### config.mk
export PLATFORM = ihp-sg13g2
export DESIGN_NAME = regfile_2r1w_param
export DESIGN_NICKNAME = d
export VERILOG_FILES = /design/src/rtl/regfile_pkg.sv /design/src/rtl/regfile_entry.sv /design/src/rtl/regfile_2r1w_param.sv
export SDC_FILE = /design/constraint.sdc
export NUM_CORES = 2
export LEC_CHECK = 0
export BUFFER_PORTS_ARGS = -buffer_cell sg13g2_buf_1
export CAP_MARGIN = 20
export CORE_ASPECT_RATIO = 1.25
export CORE_UTILIZATION = 55
export DETAILED_ROUTE_END_ITERATION = 16
export PLACE_DENSITY = 0.79
export SLEW_MARGIN = 25
export SYNTH_ARGS = -nofsm -noshare
export SYNTH_HDL_FRONTEND = slang
export SYNTH_SLANG_ARGS = --single-unit
### constraint.sdc
create_clock -name clk -period 23 [get_ports clk]
set_input_delay 5.75 -clock clk [delete_from_list [all_inputs] [get_ports clk]]
set_output_delay 5.75 -clock clk [all_outputs]
set_load 0.01 [all_outputs]
### src/rtl/regfile_pkg.sv
// Shared definitions for the parametrised register file.
//   WIDTH_DEF / DEPTH_DEF : default word width and entry count
//   word_t                : a default-width data word
//   addr_w()              : address width for a given entry count
package regfile_pkg;

    localparam int WIDTH_DEF = 32;
    localparam int DEPTH_DEF = 32;

    typedef logic [WIDTH_DEF-1:0] word_t;

    // Address width for a power-of-two entry count.
    // Depths of 0 or 1 still get a 1-bit address so that port widths stay legal.
    function automatic int addr_w(input int depth);
        if (depth <= 1) begin
            return 1;
        end
        return $clog2(depth);
    endfunction

endpackage : regfile_pkg

### src/rtl/regfile_entry.sv
// One register-file entry: a WIDTH-bit register with load enable.
//   clk : clock, loads on rising edge when en=1
//   clr : asynchronous active-high clear, forces q to 0 immediately
//   en  : load enable
//   d   : data to load
//   q   : stored value
module regfile_entry #(
    parameter int WIDTH = 32
) (
    input  logic             clk,
    input  logic             clr,
    input  logic             en,
    input  logic [WIDTH-1:0] d,
    output logic [WIDTH-1:0] q
);

    logic [WIDTH-1:0] q_reg;

    always_ff @(posedge clk or posedge clr) begin
        if (clr) begin
            q_reg <= '0;
        end else if (en) begin
            q_reg <= d;
        end
    end

    assign q = q_reg;

endmodule : regfile_entry

### src/rtl/regfile_2r1w_param.sv
// Parametrised register file: DEPTH words of WIDTH bits, one write port,
// two independent read ports with registered outputs (one-cycle latency).
//   clk               : clock, all state changes on the rising edge
//   clr               : asynchronous active-high clear of entries and outputs
//   we/waddr/wdata    : write port
//   re_a/raddr_a      : port A read enable / address
//   rdata_a           : port A registered read data (holds while re_a=0)
//   re_b/raddr_b      : port B read enable / address
//   rdata_b           : port B registered read data (holds while re_b=0)
// ZERO_REG=1 makes entry 0 a constant zero; BYPASS=1 forwards same-edge
// write data to a read of the same address.
module regfile_2r1w_param
    import regfile_pkg::*;
#(
    parameter  int WIDTH    = WIDTH_DEF,
    parameter  int DEPTH    = DEPTH_DEF,
    parameter  bit ZERO_REG = 1'b1,
    parameter  bit BYPASS   = 1'b1,
    localparam int ADDR_W   = addr_w(DEPTH)
) (
    input  logic              clk,
    input  logic              clr,
    input  logic              we,
    input  logic [ADDR_W-1:0] waddr,
    input  logic [WIDTH-1:0]  wdata,
    input  logic              re_a,
    input  logic [ADDR_W-1:0] raddr_a,
    output logic [WIDTH-1:0]  rdata_a,
    input  logic              re_b,
    input  logic [ADDR_W-1:0] raddr_b,
    output logic [WIDTH-1:0]  rdata_b
);

    localparam int NPORTS = 2;

    // Current contents of every entry, as seen before this edge's write.
    logic [WIDTH-1:0] entry_q [DEPTH];

    // Port inputs gathered into arrays so both ports share one generate body.
    logic              re    [NPORTS];
    logic [ADDR_W-1:0] raddr [NPORTS];

    assign re[0]    = re_a;
    assign re[1]    = re_b;
    assign raddr[0] = raddr_a;
    assign raddr[1] = raddr_b;

    // ------------------------------------------------------------------
    // Storage
    // ------------------------------------------------------------------
    genvar gi;
    generate
        for (gi = 0; gi < DEPTH; gi++) begin : g_entry
            if (ZERO_REG && gi == 0) begin : g_zero
                // No storage at all: writes to address 0 simply have nowhere to go.
                assign entry_q[gi] = '0;
            end else begin : g_reg
                logic wen;

                assign wen = we && (waddr == ADDR_W'(gi));

                regfile_entry #(
                    .WIDTH (WIDTH)
                ) u_entry (
                    .clk (clk),
                    .clr (clr),
                    .en  (wen),
                    .d   (wdata),
                    .q   (entry_q[gi])
                );
            end
        end
    endgenerate

    // ------------------------------------------------------------------
    // Read ports: mux, optional bypass, output register
    // ------------------------------------------------------------------
    generate
        for (gi = 0; gi < NPORTS; gi++) begin : g_port
            logic [WIDTH-1:0] rd_next;
            logic [WIDTH-1:0] rd_reg;

            always_comb begin
                rd_next = entry_q[raddr[gi]];
                if (BYPASS && we && (waddr == raddr[gi])) begin
                    rd_next = wdata;
                end
                // The zero entry wins over bypass so a discarded write to
                // address 0 is never forwarded.
                if (ZERO_REG && (raddr[gi] == '0)) begin
                    rd_next = '0;
                end
            end

            always_ff @(posedge clk or posedge clr) begin
                if (clr) begin
                    rd_reg <= '0;
                end else if (re[gi]) begin
                    rd_reg <= rd_next;
                end
            end
        end
    endgenerate

    assign rdata_a = g_port[0].rd_reg;
    assign rdata_b = g_port[1].rd_reg;

endmodule : regfile_2r1w_param
==> metrics.md <==
| Metric | Value |
|---|---|
| Data arrival, critical path | `8.78 ns` |
| First-pass GRT wire length | `366000 µm` |
| Leakage Power | `5650 nW` |
| Clock-pin slew on the worst setup and hold paths | `0.02 ns` |
| Clock latency on the worst-skew pair | `0.42 ns` |
| Nets@finish | `4737` |
| Die area | `0.222 mm²` |
| Number of buffer cells added on primary ports | `115` |
| Largest net degree at the start of global routing | `17` |
| Worst r2r src | `g_entry[21].g_reg.u_entry.q[18]` |
| DRC errors left | `0` |
| Post-CTS Resized | `0` |
| Worst-Margin Slew | `1.40 ns` |
| HP Start | `rdata_b[7]` |
| Initial DRC Count | `3591` |
| Clock root cell | `buf_16` |
| TritonRoute pass-1 iters | `5` |
| Post-DRT Antenna Nets | `0` |
| Yosys top cell area share | `49.5%` |
| Setup slack after layout | `14.51 ns` |
| Die X | `425 µm` |
| Fin. max-slew vios | `0` |
| CP Data Required Time | `23.29 ns` |
| Sequential share of the synthesized area | `49.5%` |
| Flops & latches, synth | `1056` |
| I/O pin cnt | `116` |
| Worst Hold Path Cells | `2` |
| Via count | `40300` |
| Layout cell share with drive strength beyond 1 | `4.20%` |
| Reg2reg path depth | `6` |
| Pwr Density | `49.5 mW/mm²` |
| Hold_ws | `0.289 ns` |
| Hold Path End | `rdata_b[7]` |
| Mux contribution to synthesized area | `34.9%` |
| Compound-cell area share of the yosys netlist | `4.73%` |
| Predominant post-synthesis flop cell | `dfrbpq_1` |
| Final Util | `59.9%` |
| Ranking of synthesized cells by area | `dfrbpq_1 50%, mux2_1 19%, mux4_1 16%` |
| Status | `complete, but fails checks` |
| Ys Warns | `1` |
| Sum Neg Setup Slack | `0 ns` |
| Hold-fix buffers, CTS | `0` |
| Vias in the first global route | `40000` |
| Max-fanout violation count | `1` |
| Final setup viols | `0` |
| Die Y-Extent | `522 µm` |
| Core ar. | `0.188 mm²` |
| Post-CTS Setup Inserts | `0` |
| Hold Crit Class | `flop to flop` |
| Max reg flops | `992` |
| Post-DR wirelength/cell | `55.3 µm` |
| Clock skew | `0.0144 ns` |
| Initial Util | `55.5%` |
| Max Clk Rate | `118 MHz` |
| CTS HTree Levels | `5` |
| Detailed placement HPWL | `193000 µm` |
| Critical R2R Capture | `rdata_b[18]` |
| Site row count | `128` |
| DRT Wirelength | `259000 µm` |
| Yosys top cell by area | `dfrbpq_1` |
| Peak VDD IR | `0.557 mV` |
| Setup CP Type | `primary input to flop` |
| Failing checks | `max-fanout violations` |
| Top-count cell post-synth | `mux2_1` |
| CTS tree | `built` |
| Crit-path max FO | `8` |
| Clk buf depth | `4` |
| Hold Vio Cnt, Final | `0` |
| Filler instances | `8481` |
| Syn Nets | `4183` |
| Unrepaired setup endpoints after global routing | `no` |
| Main combinational cell family by area after synthesis | `multiplexers` |
| GRT overflow | `0` |
| Number of max-cap violations | `0` |
| TritonCTS Buffers | `181` |
| Setup slack, reg-to-reg | `21.52 ns` |
| Tcrit/Tclk final | `36.9%` |
| Synthesized area | `0.105 mm²` |
| Tapcell Cnt | `0` |
| XOR/XNOR share of the synthesized area | `0.139%` |
| All-Layer GR Usage | `14.7%` |
| Placer congestion estimate | `0.551` |
| Average vias per placed instance | `8.61` |
| Synth Area per Inst | `25.3 µm²` |
| CTS sink count | `1056` |
| Cells after Synth | `4131` |
| Worst Setup End Kind | `flop` |
| Cell variety after synth | `36` |
| Post-synthesis simple-gate area fraction | `4.39%` |
| CP startpoint kind | `primary input` |
| Antenna violations before repair | `2` |
| Placement Setup Slack | `14.17 ns` |
| P&R area growth vs syn | `7.95%` |
| Synth top cells by count | `1072 x mux2_1, 1056 x dfrbpq_1, 446 x mux4_1` |
| Slew headroom | `44.3%` |
| Final min period | `8.49 ns` |
[metal layers]
layer,routed length (µm),up-vias,track usage (%)
Metal5,513,-,0.00759
Metal3,116000,2188,23.6
Metal2,124000,20100,35.1
Metal4,18500,67,1.29
Metal1,-,18000,-
[where the power goes]
group          switching (mW)  internal [mW]
clock                   0.581           1.17
combinational           0.279          0.400
sequential              0.199           2.95
[worst max path at each step]
stage,to,start,depth (start not counted)
floorplan,g_entry[10].g_reg.u_entry.q[0],clr,1
global placement,g_entry[17].g_reg.u_entry.q[4],waddr[0],7
detailed placement,rdata_a[0],raddr_a[0],12
CTS,rdata_a[14],raddr_a[0],12
global route,rdata_a[14],raddr_a[0],12
finish,g_entry[17].g_reg.u_entry.q[4],waddr[0],7
[area by class of cell]
type / count / area (µm²) / share of cell area, %
antenna: 1 / 5.44 / 0.00482
clock buffer: 185 / 8390 / 7.44
inverter: 32 / 181 / 0.161
multi-input combinational: 2536 / 46100 / 40.9
sequential: 1056 / 51700 / 45.9
timing repair buffer: 878 / 6370 / 5.65
[per-stage QoR]
step / cells / area [µm²] / total power [mW]
after floorplan: 4131 / 105000 / 3.70
after global placement: 4502 / 104000 / 3.80
after detailed placement: 4502 / 104000 / 3.82
after CTS: 4687 / 113000 / 5.55
after global routing: 4688 / 113000 / 5.70
final: 4688 / 113000 / 5.58
[cells by family after synthesis]
| group | count (synthesis) |
|---|---|
| AO/OA/AOI/OAI | 458 |
| flip-flops | 1056 |
| AND/OR/NAND/NOR | 550 |
| buffers and inverters | 539 |
| multiplexers | 1518 |
| XOR/XNOR | 10 |
[cell usage in the layout, fill, tap and decap left out, types with 65 or more instances in the layout]
master    instances
a21oi_1          65
a221oi_1        119
a22oi_1          67
buf_1           878
buf_16          185
dfrbpq_1       1056
mux2_1         1072
mux4_1          446
nand2_1         132
nand2b_1         75
nor2_1          151
o21ai_1         200
[worst max-delay path, cell delays in order]
cell	delay, ns
buf_1	0.22
nor2b_1	0.19
nand3_1	0.18
nor3_1	1.10
buf_1	0.58
buf_1	0.49
mux2_1	0.25
(Power assumes the default switching activity.)
